===== config.mk =====
export PLATFORM = ihp-sg13g2
export DESIGN_NAME = clk_div_gen
export DESIGN_NICKNAME = d
export VERILOG_FILES = /design/src/rtl/clk_div_gen.sv
export SDC_FILE = /design/constraint.sdc
export NUM_CORES = 1
export LEC_CHECK = 0
export BUFFER_PORTS_ARGS = -buffer_cell sg13g2_buf_2
export CORE_MARGIN = 30
export CORE_UTILIZATION = 60
export DETAILED_ROUTE_END_ITERATION = 16
export PLACE_DENSITY = 0.81
export SYNTH_ARGS = -nofsm -noshare
export SYNTH_HDL_FRONTEND = slang
export SYNTH_SLANG_ARGS = --single-unit

===== constraint.sdc =====
create_clock -name clk_hf -period 2.5 [get_ports clk_hf]
set_input_delay 0.125 -clock clk_hf [delete_from_list [all_inputs] [get_ports clk_hf]]
set_output_delay 0.125 -clock clk_hf [all_outputs]
set_load 0.02 [all_outputs]

===== src/rtl/clk_div_gen.sv =====
// Programmable clock divider: produces a registered divided square wave, a
// period-start tick and a glitch-free divisor change at period boundaries.
// Optional feature macro: CLK_DIV_PERIOD_CNT_EN adds a 16-bit period counter.
module clk_div_gen #(
    parameter int unsigned DIV_WIDTH = 8,
    parameter int unsigned DIV_RESET = 4
) (
    input  logic                 clk_hf,
    input  logic                 rst,
    input  logic                 en,
    input  logic [DIV_WIDTH-1:0] div_in,
    input  logic                 div_load,
    output logic                 div_ack,
    output logic                 div_err,
    output logic                 clk_out,
    output logic                 tick,
    output logic [DIV_WIDTH-1:0] div_cur
`ifdef CLK_DIV_PERIOD_CNT_EN
    ,
    output logic [15:0]          period_cnt
`endif
);

    localparam int unsigned HALF_W = DIV_WIDTH + 1;
    localparam logic [DIV_WIDTH-1:0] DIV_RST = DIV_WIDTH'(DIV_RESET);

    typedef enum logic [1:0] {
        IDLE = 2'd0,
        RUN  = 2'd1,
        STOP = 2'd2
    } state_t;

    state_t               state_q, state_d;
    logic [DIV_WIDTH-1:0] cnt_q, cnt_d;
    logic [DIV_WIDTH-1:0] div_cur_q, div_cur_d;
    logic [DIV_WIDTH-1:0] pend_div_q, pend_div_d;
    logic                 pend_q, pend_d;
    logic                 clk_out_q, clk_out_d;
    logic                 tick_q, tick_d;
    logic                 div_ack_q, div_ack_d;
    logic                 div_err_q, div_err_d;

    logic                 load_ok;
    logic                 wrap;
    logic                 running_d;

    // Length of the high phase: ceil(n/2), computed one bit wider to avoid overflow.
    function automatic logic [HALF_W-1:0] high_len(input logic [DIV_WIDTH-1:0] n);
        logic [HALF_W-1:0] sum;
        sum = HALF_W'(n) + HALF_W'(1);
        return sum >> 1;
    endfunction

    // Next-state, counter, divisor handoff and registered-output computation.
    always_comb begin
        state_d    = state_q;
        cnt_d      = cnt_q;
        div_cur_d  = div_cur_q;
        pend_d     = pend_q;
        pend_div_d = pend_div_q;
        div_ack_d  = 1'b0;
        div_err_d  = div_load && (div_in == '0);
        load_ok    = div_load && (div_in != '0);
        wrap       = (cnt_q == (div_cur_q - DIV_WIDTH'(1)));

        case (state_q)
            IDLE: begin
                cnt_d = '0;
                // Counter is stopped, so a new divisor can take effect immediately.
                if (load_ok) begin
                    div_cur_d = div_in;
                    div_ack_d = 1'b1;
                    pend_d    = 1'b0;
                end else if (pend_q) begin
                    div_cur_d = pend_div_q;
                    div_ack_d = 1'b1;
                    pend_d    = 1'b0;
                end
                if (en) begin
                    state_d = RUN;
                end
            end
            RUN, STOP: begin
                if (wrap) begin
                    cnt_d = '0;
                    if (pend_q) begin
                        div_cur_d = pend_div_q;
                        div_ack_d = 1'b1;
                        pend_d    = 1'b0;
                    end
                end else begin
                    cnt_d = cnt_q + DIV_WIDTH'(1);
                end
                // A load on the wrap cycle is deferred to the following wrap.
                if (load_ok) begin
                    pend_d     = 1'b1;
                    pend_div_d = div_in;
                end
                // Stopping only takes effect at a period boundary.
                if (en) begin
                    state_d = RUN;
                end else if (wrap) begin
                    state_d = IDLE;
                end else begin
                    state_d = STOP;
                end
            end
            default: begin
                state_d = IDLE;
                cnt_d   = '0;
            end
        endcase

        running_d = (state_d != IDLE);
        tick_d    = running_d && (cnt_d == '0);
        clk_out_d = running_d && (HALF_W'(cnt_d) < high_len(div_cur_d));
    end

    // State and output registers with synchronous reset.
    always_ff @(posedge clk_hf) begin
        if (rst) begin
            state_q    <= IDLE;
            cnt_q      <= '0;
            div_cur_q  <= DIV_RST;
            pend_q     <= 1'b0;
            pend_div_q <= '0;
            clk_out_q  <= 1'b0;
            tick_q     <= 1'b0;
            div_ack_q  <= 1'b0;
            div_err_q  <= 1'b0;
        end else begin
            state_q    <= state_d;
            cnt_q      <= cnt_d;
            div_cur_q  <= div_cur_d;
            pend_q     <= pend_d;
            pend_div_q <= pend_div_d;
            clk_out_q  <= clk_out_d;
            tick_q     <= tick_d;
            div_ack_q  <= div_ack_d;
            div_err_q  <= div_err_d;
        end
    end

    assign clk_out = clk_out_q;
    assign tick    = tick_q;
    assign div_ack = div_ack_q;
    assign div_err = div_err_q;
    assign div_cur = div_cur_q;

`ifdef CLK_DIV_PERIOD_CNT_EN
    localparam int unsigned PCNT_W = 16;

    logic [PCNT_W-1:0] period_cnt_q, period_cnt_d;

    // Count periods, advancing together with each tick; wraps naturally.
    always_comb begin
        period_cnt_d = period_cnt_q;
        if (tick_d) begin
            period_cnt_d = period_cnt_q + PCNT_W'(1);
        end
    end

    // Period counter register.
    always_ff @(posedge clk_hf) begin
        if (rst) begin
            period_cnt_q <= '0;
        end else begin
            period_cnt_q <= period_cnt_d;
        end
    end

    assign period_cnt = period_cnt_q;
`endif

endmodule


Yosys cells after proc, flatten, opt, wreduce, memory -nomap -nowiden
Cells that the tools add are included.
Word-level totals
  register bits: 31
  output and inout bits: 12
  word-level logic and storage cells: 47
  bits of input ports: 12
Operators by class
  multiplexer cells: 17
  reductions and logical operators: 13
  order comparisons: 1
  add/subtract/negate cells: 3
  equality and inequality tests: 4
Operators by type and width (count)
  2-to-1 mux 8 bit: 5
  logical NOT 8 bit: 2
  one-hot mux 8 bit (2 select lines): 1
  adder 8 x 1 -> 9 bit (second input constant): 1
  adder 8 x 1 -> 8 bit (second input constant): 1
  equality test 8 bit: 1
  < comparator 8 bit: 1
  nonzero test 8 bit: 1
  subtractor 8 x 1 -> 8 bit (second input constant): 1
  2-to-1 mux 2 bit: 3
  2-to-1 mux 1 bit: 5
  logical AND 1 bit: 4
  one-hot mux 1 bit (2 select lines): 2
  one-hot mux 2 bit (2 select lines): 1
  AND reduction 2 bit: 2
  nonzero test 2 bit: 2
  != test 3 bit (second input constant): 1
  equality test 2 x 1 -> 1 bit (second input constant): 1
  equality test 2 bit (second input constant): 1
  logical NOT 2 bit: 1
  OR reduction 2 bit: 1

Longest topological paths before layout
Gate-level depths: netlist (run 1).
  word-level depth: 7
  depth in mapped cells: 14
  gate-level depth less buffers: 11

Worst setup path after synthesis (run 1)
No wires, ideal clock.
  path kind: reg-to-reg
  from: register div_cur_q[1] (netlist: div_cur[1])
  to: register clk_out_q (netlist: clk_out)
  stages on the path, launching flop included: 14
  setup time: 0.138 ns
  slack: 0.299 ns
  data arrival time: 2.063 ns
  period minus slack after synthesis: 2.201 ns
  required time: 2.362 ns
  cells stage by stage: dfrbpq_1 > nor4_2 > nand3_1 > mux2_2 > or3_1 > buf_4 > o21ai_1 > and4_1 > buf_8 > and4_1 > mux2_1 > a221oi_1 > o21ai_1 > a221oi_1
Between the ends
  word-level cells in the longest chain between the ends: 7
  elaborated cells between the ends (all ways): 15
  those cells by class: 2 x add/sub; 1 x order compare; 1 x eq/ne; 9 x mux; 2 x reduce/logical
RTL lines
  from (decl): RTL line 35  | logic [DIV_WIDTH-1:0] div_cur_q, div_cur_d;
  from (signal assigned): RTL line 134  | div_cur_q <= div_cur_d;
  subtractor 8 x 1 -> 8 bit: RTL line 64  | wrap = (cnt_q == (div_cur_q - DIV_WIDTH'(1)));
  equality test 8 bit: RTL line 64
  2-to-1 mux 8 bit / 2-to-1 mux 2 bit (equally long branches): RTL line 84, 102
  one-hot mux 8 bit (2 select lines) / 2-to-1 mux 2 bit (equally long branches): RTL line 66, 100
  adder 8 x 1 -> 9 bit / one-hot mux 2 bit (2 select lines) (equally long branches): RTL line 50, 66
  < comparator 8 bit / nonzero test 2 bit (equally long branches): RTL line 116, 114
  logical AND 1 bit *: RTL line 116  | clk_out_d = running_d && (HALF_W'(cnt_d) < high_len(div_cur_d));
  to (signal assigned): RTL line 137  | clk_out_q <= clk_out_d;
  to (decl): RTL line 38  | logic clk_out_q, clk_out_d;
Mark *: on every way between the ends. The rest lies on a longest branch, timed or not.
A chain may end at the register's enable or synchronous reset.

Final worst setup path (run 1)
  from: register div_cur_q[0] (netlist: div_cur[0])
  to: register clk_out_q (netlist: clk_out)
Same word-level chain as after synthesis.

==> results of run 1 <==
-- synth_stat cells --
| master | instances |
|---|---|
| nor2_1 | 40 |
| dfrbpq_1 | 31 |
| nand2_1 | 30 |
| a21oi_1 | 25 |
| o21ai_1 | 22 |
| nand3_1 | 19 |
| inv_1 | 15 |
| a221oi_1 | 14 |
| xnor2_1 | 10 |
| a22oi_1 | 9 |
| mux2_1 | 9 |
| nand2b_1 | 9 |
| nor3_1 | 8 |
| buf_1 | 7 |
| and2_1 | 6 |
| and3_1 | 5 |
| nand4_1 | 5 |
| xor2_1 | 5 |
| a21o_1 | 4 |
| and4_1 | 4 |
| nor2b_1 | 4 |
| nor4_1 | 4 |
| buf_8 | 3 |
| or2_1 | 3 |
| buf_2 | 2 |
| mux2_2 | 2 |
| nor2_2 | 2 |
| nor4_2 | 2 |
| or3_1 | 2 |
| a21oi_2 | 1 |
| buf_4 | 1 |
| nand2_2 | 1 |
| nand2b_2 | 1 |
| nand3b_1 | 1 |
| nor3_2 | 1 |
| or2_2 | 1 |
| or4_1 | 1 |
| or4_2 | 1 |
| tiehi | 1 |
-- sequential cells by signal, indices dropped and copies added, names as in the netlist --
name,cells
state_q,2
cnt_q,8
div_err,1
clk_out,1
div_cur,8
pend_q,1
pend_div_q,8
tick,1
div_ack,1
-- area by class of cell --
cell class / count / area (um2) / area share (%)
Inverter: 15 / 81.65 / 1.641
Clock inverter: 1 / 5.443 / 0.1094
Timing Repair Buffer: 54 / 439.1 / 8.826
Tie cell: 31 / 225.0 / 4.522
Clock buffer: 9 / 130.6 / 2.626
Sequential cell: 31 / 1519 / 30.53
Multi-Input combinational cell: 251 / 2575 / 51.75
-- how the worst max path moves through the flow --
| stage | from | end | slack, ns | cells after the start |
|---|---|---|---|---|
| final | div_cur[0] | clk_out | 0.11 | 12 |
| after global routing | div_cur[0] | clk_out | -0.05 | 12 |
| after CTS | div_cur[3] | clk_out | 0.0004 | 12 |
| after detailed placement | div_cur[3] | clk_out | 0.02 | 12 |
| after global placement | div_cur[3] | clk_out | 0.19 | 12 |
| after floorplan | div_cur[1] | clk_out | 0.30 | 13 |
-- power groups by stage --
stage	registers (W)	clock network [W]	logic [W]
floorplan	0.000722	0	0.000162
global placement	0.000715	0	0.000223
detailed placement	0.000716	0	0.000226
CTS	0.000709	0.000259	0.000227
global route	0.000711	0.000278	0.000261
finish	0.000709	0.000252	0.000239
-- worst reg2reg max path, stage delays in order, from the launching register on --
cell and delay [ns]:
dfrbpq_1 0.20, buf_1 0.12, or2_2 0.12, nor2_1 0.05
a221oi_1 0.37, nor3_2 0.16, buf_1 0.11, a221oi_1 0.23
a21o_1 0.27, mux2_2 0.21, or4_2 0.22, and4_1 0.10
a221oi_1 0.08
-- repair_timing --
action / 4_1_cts / 5_1_grt
setup buffers: 0 / 11
endpoints found under the setup margin: 0 / 1
resized for setup: 0 / 3
-- cells by family (layout without fill, tap and decap cells) --
kind of cell | Yosys count | after routing | synth area share, %
xor+xnor | 15 | 15 | 5.023
compound gates | 75 | 75 | 18.29
flops | 31 | 31 | 35.04
other cells | 1 | 31 | 0.1674
mux | 11 | 11 | 4.689
simple gates | 150 | 150 | 31.35
buf+inv | 28 | 79 | 5.442
-- routing by layer --
layer | part of all wire, % | track usage, % | wire length (um) | vias to the layer above
Metal3 | 43 | 8.937 | 3948 | 101
Metal5 | 0 | 0 | 0 | -
Metal2 | 50 | 15.10 | 4581 | 1076
Metal4 | 6.6 | 0.08458 | 606 | 0
Metal1 | - | - | - | 1266
-- metrics by stage --
stage	power, W	util [%]	hold slack (ns)	worst slack [ns]	instance area, um2
4_1_cts	0.001195	69.58	0.03768	0.0003664	4888
3_5_place_dp	0.0009421	67.64	0.2785	0.01525	4752
3_3_place_gp	0.0009382	67.64	0.2768	0.1929	4752
2_1_floorplan	0.0008844	-	0.1809	0.2988	4552
5_1_grt	0.001249	70.82	0.02200	-0.04891	4975
6_report	0.001200	70.82	0.04307	0.1086	4975
==> impl_results.md, run 1 <==
- Hold_buf cts: 0
- Power per cell area: 241.2 nW/um2
- Crit path top cell by count: a221oi_1
- WL final: roughly 9100 um
- DRC viols: 0
- Mapped cell area: between 4000 and 5000 um2
- Sw frac: a little under a quarter
- Rows: 22
- Vias per cell: 6.232
- Initial Util: between 60% and 70%
- CP Buf/Inv Count: 2
- VDD IR max: roughly 2.4 mV
- Clock slew at reported path FFs: ~0.040 ns
- Synth top area share: a little over a third
- Most common cell after layout, fill and taps aside: nor2_1
- Post-route non-filler standard cell count: around 390
- Vias in the first global route: roughly 2400
- Status: complete, no violations
- Hold Path Origin: en
- Post-route setup TNS: 0 ns
- Clock Latency Late Sink: around 0.23 ns
- Number of max-fanout violations in the final report: 0
- Power Internal: 0.0009218 W
- Minimum clock period: around 2.4 ns
- Initial antenna violation count: 0
- Final hold vios: 0
- Commonest non-fill, non-tap cells in the layout: 40 x nor2_1, 31 x dfrbpq_1, 31 x tiehi
- Synth area leader: dfrbpq_1
- Drt wl/cell: 23.31 um
- CP Capture Type: flop
- Finish-stage setup viols: 0
- Worst-Margin Slew: ~0.44 ns
- DP Cell Count: 371
- Worst R2R End: clk_out
- Synth top area cells: dfrbpq_1 35%, nor2_1 6.7%, a21oi_1 5.2%
- Maximum level of the CTS H-tree: 3
- CP delay by family, top: compound AO/OA/AOI/OAI gates
- Max_slew headroom: around 83%
- Clock Tree Buf Depth: 2
- Post-DRT Antenna Nets: 0
- Total grt overflow: 0
- Sequential share of power: a little under 60%
- Die W: 145.0 um
- Leakage Power: between 100 and 150 nW
- Tapcells: 0
- Layout Nets: 405
- Avg Inst Size Synth: roughly 14 um2
- CP Class: flop to flop
- Startpoint Class: flop
- FF+latch count, synth: 31
- Combinational power share: about a fifth
- Total net switching power: about 0.00028 W
- Gr usage total: under 10%
- CP max FO: 8
- Library cells used by synthesis: 39
- Period utilisation layout: 95.66%
- Routability cong.: a little under 0.5
- Worst Hold Class: input port to flop
- Slowest cell on crit path: a221oi_1
- Flop2flop setup slack: 0.11 ns
- Required @ worst endpoint: 2.59 ns
- Max-cap viol count: 0
- CTS tree: built
- R2R cell count: 12
- Clk root buf: buf_4
- Final HPWL from detailed placement: 7343 um
- IO Pins: 24
- Placeable Area: 7025 um2
- Syn Inst Count: ~310
- IO buf count: 23
- Clock power frac: around a fifth
- Clock Skews: between 0.007 and 0.008 ns
- Cells along the critical path: buf_1 > or2_2 > nor2_1 > a221oi_1 > nor3_2 > buf_1 > a221oi_1 > a21o_1 > mux2_2 > or4_2 > and4_1 > a221oi_1
- Final Slew Violations: 0
- Pin count of the biggest net entering global routing: 9
- Hold EP: state_q[1]
- Drt first pass iters: 4
- Layout overhead on the synthesized area: 14.78%
- Drt initial violations: approximately 120
- Register area share after synthesis: between 30% and 40%
- Max Clk Rate: 0.4182 GHz
- Fillcell total: approximately 380
- Reg2Reg Launch Point: div_cur[0]
- Die Ht: roughly 140 um
- Ant diodes: 0
- # clock sinks: 31
- Fraction of layout cells with a size suffix above 1: about an eighth
- Arr. time, crit path: 2.48 ns
- Yosys warns: 1
- DR vias: around 2400
- CTS Buf Count: 9
- Die area: roughly 21000 um2
- Hold Crit Depth: 2
- First-pass GRT wire length: ~14000 um
- Slowest Stage Delay on Critical Path: 0.37 ns
Note: power is estimated with default switching activity, not from simulation.
==> inputs of run 2 (changes only) <==
--- a/config.mk
+++ b/config.mk
@@ -9,5 +9,7 @@
 export CORE_MARGIN = 30
 export CORE_UTILIZATION = 60
+export CTS_BUF_LIST = sg13g2_buf_4
 export DETAILED_ROUTE_END_ITERATION = 16
+export HOLD_SLACK_MARGIN = 0.05
 export PLACE_DENSITY = 0.81
 export SYNTH_ARGS = -nofsm -noshare
==> constraint.sdc (replaced) <==
create_clock -name clk_hf -period 2.5 [get_ports clk_hf]
set_input_delay 0.375 -clock clk_hf [delete_from_list [all_inputs] [get_ports clk_hf]]
set_output_delay 0.375 -clock clk_hf [all_outputs]
set_load 0.02 [all_outputs]
==> run 2 against run 1 <==
Against the previous run:
- final area is 0.44% lower
- wire length is 0.42% lower
- sequential cell count stayed put
- die area stayed put
- final cell count is 0.77% lower
- core utilization is 0.31 points lower
- clock power hardly changed
- non-clock buffer count is 3 lower
- total power is 0.26% lower
- critical path type unchanged
- critical endpoint unchanged
- largest cell class unchanged
==> impl_results.md, run 2 (synthesized netlist as in run 1, its figures left out) <==
- VDD IR max: ~1.7 mV
- Vias in the first global route: between 2000 and 2500
- Initial Util: roughly three fifths
- IO buf count: 23
- Arr. time, crit path: about 2.5 ns
- Power per cell area: 241.6 nW/um2
- Most common cell after layout, fill and taps aside: nor2_1
- Commonest non-fill, non-tap cells in the layout: 40 x nor2_1, 31 x dfrbpq_1, 31 x tiehi
- Vias per cell: 6.257
- Total grt overflow: 0
- Leakage Power: between 100 and 150 nW
- Die W: ~140 um
- Hold_buf cts: 0
- Final HPWL from detailed placement: 7338 um
- Die Ht: ~140 um
- Worst R2R End: clk_out
- Slowest Stage Delay on Critical Path: between 0.2 and 0.3 ns
- Clock power frac: 20.8%
- Gr usage total: approximately 5.7%
- Rows: 22
- Number of max-fanout violations in the final report: 0
- Drt wl/cell: 23.39 um
- IO Pins: 24
- Max Clk Rate: slightly above 0.4 GHz
- Cells along the critical path: nor4_2 > buf_2 > xnor2_1 > a221oi_1 > buf_1 > nor2_1 > a221oi_1 > a21o_1 > mux2_2 > or4_2 > and4_1 > a221oi_1
- Slowest cell on crit path: a221oi_1
- R2R cell count: 12
- Hold EP: state_q[1]
- Flop2flop setup slack: 0.05 ns
- Clock Skews: about 0.0059 ns
- Power Internal: around 0.00092 W
- Maximum level of the CTS H-tree: 3
- Post-route non-filler standard cell count: 389
- Tapcells: 0
- CTS Buf Count: 9
- Layout Nets: 402
- Finish-stage setup viols: 0
- Combinational power share: between 10% and 20%
- Status: complete, no violations
- Final hold vios: 0
- CTS tree: built
- CP Capture Type: flop
- CP Class: flop to flop
- Worst-Margin Slew: between 0.3 and 0.4 ns
- Clock Tree Buf Depth: 2
- Minimum clock period: 2.449 ns
- Max_slew headroom: between 80% and 90%
- Reg2Reg Launch Point: div_cur[3]
- Post-route setup TNS: 0 ns
- Clock Latency Late Sink: about 0.23 ns
- DP Cell Count: around 370
- Post-DRT Antenna Nets: 0
- Startpoint Class: flop
- Period utilisation layout: 97.96%
- WL final: between 9000 and 10000 um
- Layout overhead on the synthesized area: 14.27%
- Total net switching power: 0.0002763 W
- Hold Crit Depth: 2
- Final Slew Violations: 0
- DRC viols: 0
- Clk root buf: buf_4
- First-pass GRT wire length: 13980 um
- Sequential share of power: 59.3%
- Drt first pass iters: 4
- Routability cong.: between 0.4 and 0.5
- CP max FO: 8
- Max-cap viol count: 0
- Worst Hold Class: input port to flop
- Hold Path Origin: en
- Die area: around 21000 um2
- DR vias: around 2400
- Clock slew at reported path FFs: approximately 0.040 ns
- Drt initial violations: around 150
- Initial antenna violation count: 0
- Sw frac: ~23%
- Ant diodes: 0
- Placeable Area: about 7000 um2
- Required @ worst endpoint: 2.58 ns
- Crit path top cell by count: a221oi_1
- # clock sinks: 31
- Pin count of the biggest net entering global routing: 9
- Fraction of layout cells with a size suffix above 1: between 10% and 20%
[run 2: cell types whose count changed in the layout (fill, tap and decap cells not counted), sizes merged]
cell / change
buf: -3
[run 2: repair_timing]
action	CTS	global route
setup buffers	0	8
hold endpoints to repair	0	0
resized for setup	0	1
endpoints found under the setup margin	0	1
[run 2: worst max-delay path by stage]
stage | start | end | slack (ns) | cells past startpoint
6_report | div_cur[3] | clk_out | 0.05 | 12
5_1_grt | div_cur[3] | clk_out | -0.02 | 13
4_1_cts | div_cur[3] | clk_out | 0.04 | 12
3_5_place_dp | div_cur[3] | clk_out | 0.07 | 12
3_3_place_gp | div_cur[3] | clk_out | 0.20 | 12
2_1_floorplan | div_cur[1] | clk_out | 0.30 | 13
[run 2: worst max-delay path, delay by kind of cell, from the launching register on]
family,cells,cell delay (ns)
xor+xnor,1,0.07
flops,1,0.23
buf+inv,2,0.35
mux,1,0.22
compound gates,4,0.91
simple gates,4,0.53
[run 2: layer usage]
layer	wire (um)	vias up	track usage (%)	share of wire (%)
Metal1	-	1268	-	-
Metal2	4776	1087	15.06	52
Metal3	3909	77	8.510	43
Metal4	406	2	0.1903	4.5
Metal5	4	-	0	0.044
[run 2: power groups by stage]
stage	clock network [W]	logic [W]	registers, W
5_1_grt	0.000274	0.000258	0.000711
6_report	0.000249	0.000238	0.000710
2_1_floorplan	0	0.000162	0.000722
3_3_place_gp	0	0.000223	0.000716
4_1_cts	0.000254	0.000227	0.000710
3_5_place_dp	0	0.000226	0.000717
[run 2: cell type report]
cell class                      count  area (um2)
Clock inverter                      1       5.443
Sequential cell                    31        1519
Clock buffer                        9       130.6
Multi-Input combinational cell    251        2575
Timing Repair Buffer               51       417.3
Inverter                           15       81.65
Tie cell                           31       225.0
Fill cell                         373        2072
[run 2: metrics by stage]
stage | util, % | power (W) | area (um2) | hold WS (ns) | setup slack [ns]
after floorplan | - | 0.0008844 | 4552 | 0.2728 | 0.2988
after global placement | 67.67 | 0.0009381 | 4754 | 0.2923 | 0.2014
after detailed placement | 67.67 | 0.0009426 | 4754 | 0.2977 | 0.06624
after CTS | 69.60 | 0.001191 | 4890 | 0.2773 | 0.04121
after global routing | 70.51 | 0.001243 | 4953 | 0.2676 | -0.01941
final | 70.51 | 0.001197 | 4953 | 0.2894 | 0.05095
==> inputs of run 3 (changes only) <==
CORE_UTILIZATION = 56   (was 60)
PLACE_DENSITY = 0.8   (was 0.81)
clock period = 2.1 ns   (was 2.5 ns; I/O delays follow)
==> run 3 against run 2 <==
Against the previous run:
- the run now ends with setup timing unresolved
- non-clock buffer count rose by 66
- register-to-register slack got worse by 0.17 ns
- first-iteration DRC count up 54%
- fmax is 10% higher
- core utilization up 1.7 points
- clock skew up 0.0033 ns
- global-route usage rose by 0.48 points
- largest cell class unchanged
- highest routed layer unchanged
==> impl_results.md, run 3 (synthesized netlist as in run 1, its figures left out) <==
- Slowest cell on crit path: and4_1
- Clock Tree Buf Depth: 2
- Power per cell area: 271.4 nW/um2
- IO buf count: 23
- CP max FO: 8
- Clock slew at reported path FFs: about 0.040 ns
- Pin count of the biggest net entering global routing: 9
- Hold_buf cts: 0
- CP Capture Type: flop
- Max_slew headroom: 86.69%
- Layout overhead on the synthesized area: 26.50%
- Commonest non-fill, non-tap cells in the layout: 87 x buf_1, 39 x nor2_1, 31 x tiehi
- Vias per cell: between 5 and 6
- Drt first pass iters: 5
- Required @ worst endpoint: between 2 and 2.5 ns
- Final Slew Violations: 0
- IO Pins: 24
- Drt initial violations: between 200 and 250
- Gr usage total: under 10%
- Initial antenna violation count: 0
- Die W: roughly 150 um
- Die Ht: 148.0 um
- Post-route setup TNS: -0.1168 ns
- Minimum clock period: 2.217 ns
- Rows: 23
- Clock power frac: a little over a fifth
- R2R cell count: 14
- Die area: approximately 22000 um2
- Placeable Area: 7595 um2
- Hold Path Origin: en
- # clock sinks: 31
- RSZ-0062 raised after global routing: yes
- Max-cap viol count: 0
- Sw frac: about a quarter
- CTS tree: built
- Slowest Stage Delay on Critical Path: between 0.2 and 0.25 ns
- CP delay by family, top: simple AND/OR/NAND/NOR gates
- Vias in the first global route: roughly 2800
- Startpoint Class: flop
- CP Buf/Inv Count: 3
- Fillcell total: ~380
- Reg2Reg Launch Point: div_cur[0]
- Power Internal: 0.001136 W
- Sequential share of power: a little under three fifths
- VDD IR max: 2.941 mV
- Cells along the critical path: nor4_2 > buf_2 > and4_1 > a221oi_1 > buf_2 > buf_1 > nand2b_2 > o21ai_1 > and4_1 > and4_1 > mux2_1 > a221oi_1 > o21ai_1 > a221oi_1
- Maximum level of the CTS H-tree: 3
- Hold EP: state_q[1]
- Post-route non-filler standard cell count: between 400 and 500
- Drt wl/cell: 20.98 um
- Clk root buf: buf_4
- DP Cell Count: 436
- DRC viols: 0
- Clock Latency Late Sink: roughly 0.23 ns
- Tapcells: 0
- CTS Buf Count: 9
- Number of max-fanout violations in the final report: 0
- DR vias: 2739
- Worst Hold Class: input port to flop
- Finish-stage setup viols: 1
- Final WS setup: -0.1168 ns
- Ant diodes: 0
- Fraction of layout cells with a size suffix above 1: approximately an eighth
- Period utilisation layout: 105.6%
- Leakage Power: between 150 and 200 nW
- First-pass GRT wire length: approximately 16000 um
- Hold Crit Depth: 2
- Worst R2R End: clk_out
- Max Clk Rate: 0.4511 GHz
- WL final: a little under 10000 um
- Final hold vios: 0
- Total net switching power: approximately 0.00035 W
- Clock Skews: around 0.009 ns
- Most common cell after layout, fill and taps aside: buf_1
- Combinational power share: roughly 22%
- Final hold slack: 0.2306 ns
- Layout Nets: between 400 and 500
- Flop2flop setup slack: -0.12 ns
- Initial Util: roughly 57%
- Arr. time, crit path: about 2.3 ns
- Total grt overflow: 0
- Post-DRT Antenna Nets: 0
- Status: finished with violations
- Failing checks: setup timing
- Routability cong.: about 0.52
- Final HPWL from detailed placement: slightly below 8000 um
- Worst-Margin Slew: approximately 0.33 ns
- CP Class: flop to flop
## run 3: worst reg2reg max path, stage delays in order, from the launching register on
cell	delay, ns
dfrbpq_2	0.20
nor4_2	0.14
buf_2	0.13
and4_1	0.16
a221oi_1	0.04
buf_2	0.14
buf_1	0.09
nand2b_2	0.11
o21ai_1	0.13
and4_1	0.22
and4_1	0.20
mux2_1	0.17
a221oi_1	0.10
o21ai_1	0.10
a221oi_1	0.15
## run 3: area by class of cell
cell class,count,area (um2),area share [%]
Sequential cell,31,1526,27.83
Clock buffer,9,130.6,2.383
Tie cell,31,225.0,4.103
Inverter,15,81.65,1.489
Multi-Input combinational cell,251,2578,47.02
Clock inverter,7,38.10,0.6949
Timing Repair Buffer,117,903.6,16.48
## run 3: per-stage QoR
stage / total power [W] / util [%] / cell area, um2 / setup slack (ns)
after floorplan: 0.001055 / - / 4558 / -0.03492
after global placement: 0.001154 / 68.94 / 5236 / -0.03469
after detailed placement: 0.001162 / 68.94 / 5236 / -0.1041
after CTS: 0.001491 / 71.79 / 5452 / -0.03970
after global routing: 0.001563 / 72.19 / 5483 / -0.2560
final: 0.001488 / 72.19 / 5483 / -0.1168
## run 3: worst max-delay path by stage
| stage | startpoint | end | slack, ns | depth (start not counted) |
|---|---|---|---|---|
| CTS | div_cur[0] | clk_out | -0.04 | 16 |
| global placement | div_cur[2] | clk_out | -0.03 | 12 |
| detailed placement | div_cur[0] | clk_out | -0.10 | 12 |
| floorplan | div_cur[2] | clk_out | -0.03 | 13 |
| finish | div_cur[0] | clk_out | -0.12 | 14 |
| global route | div_cur[2] | clk_out | -0.26 | 17 |
## run 3: timing repair
action / 4_1_cts / 5_1_grt
setup endpoints to repair: 1 / 1
pin swaps: 11 / 11
setup buffers: 6 / 3
gates resized for setup: 2 / 4
gates cloned: 0 / 0
## run 3: metal layers
layer | GRT usage (%) | routed length, um
Metal2 | 15.42 | 4857
Metal3 | 9.989 | 4195
Metal4 | 0.08304 | 590
Metal5 | 0 | 28
## run 3: power groups by stage
| stage | sequential (W) | combinational, W | clock (W) |
|---|---|---|---|
| final | 0.000846 | 0.000325 | 0.000317 |
| after global routing | 0.000848 | 0.000357 | 0.000358 |
| after CTS | 0.000846 | 0.000315 | 0.000330 |
| after detailed placement | 0.000856 | 0.000306 | 0 |
| after global placement | 0.000854 | 0.000299 | 0 |
| after floorplan | 0.000862 | 0.000193 | 0 |
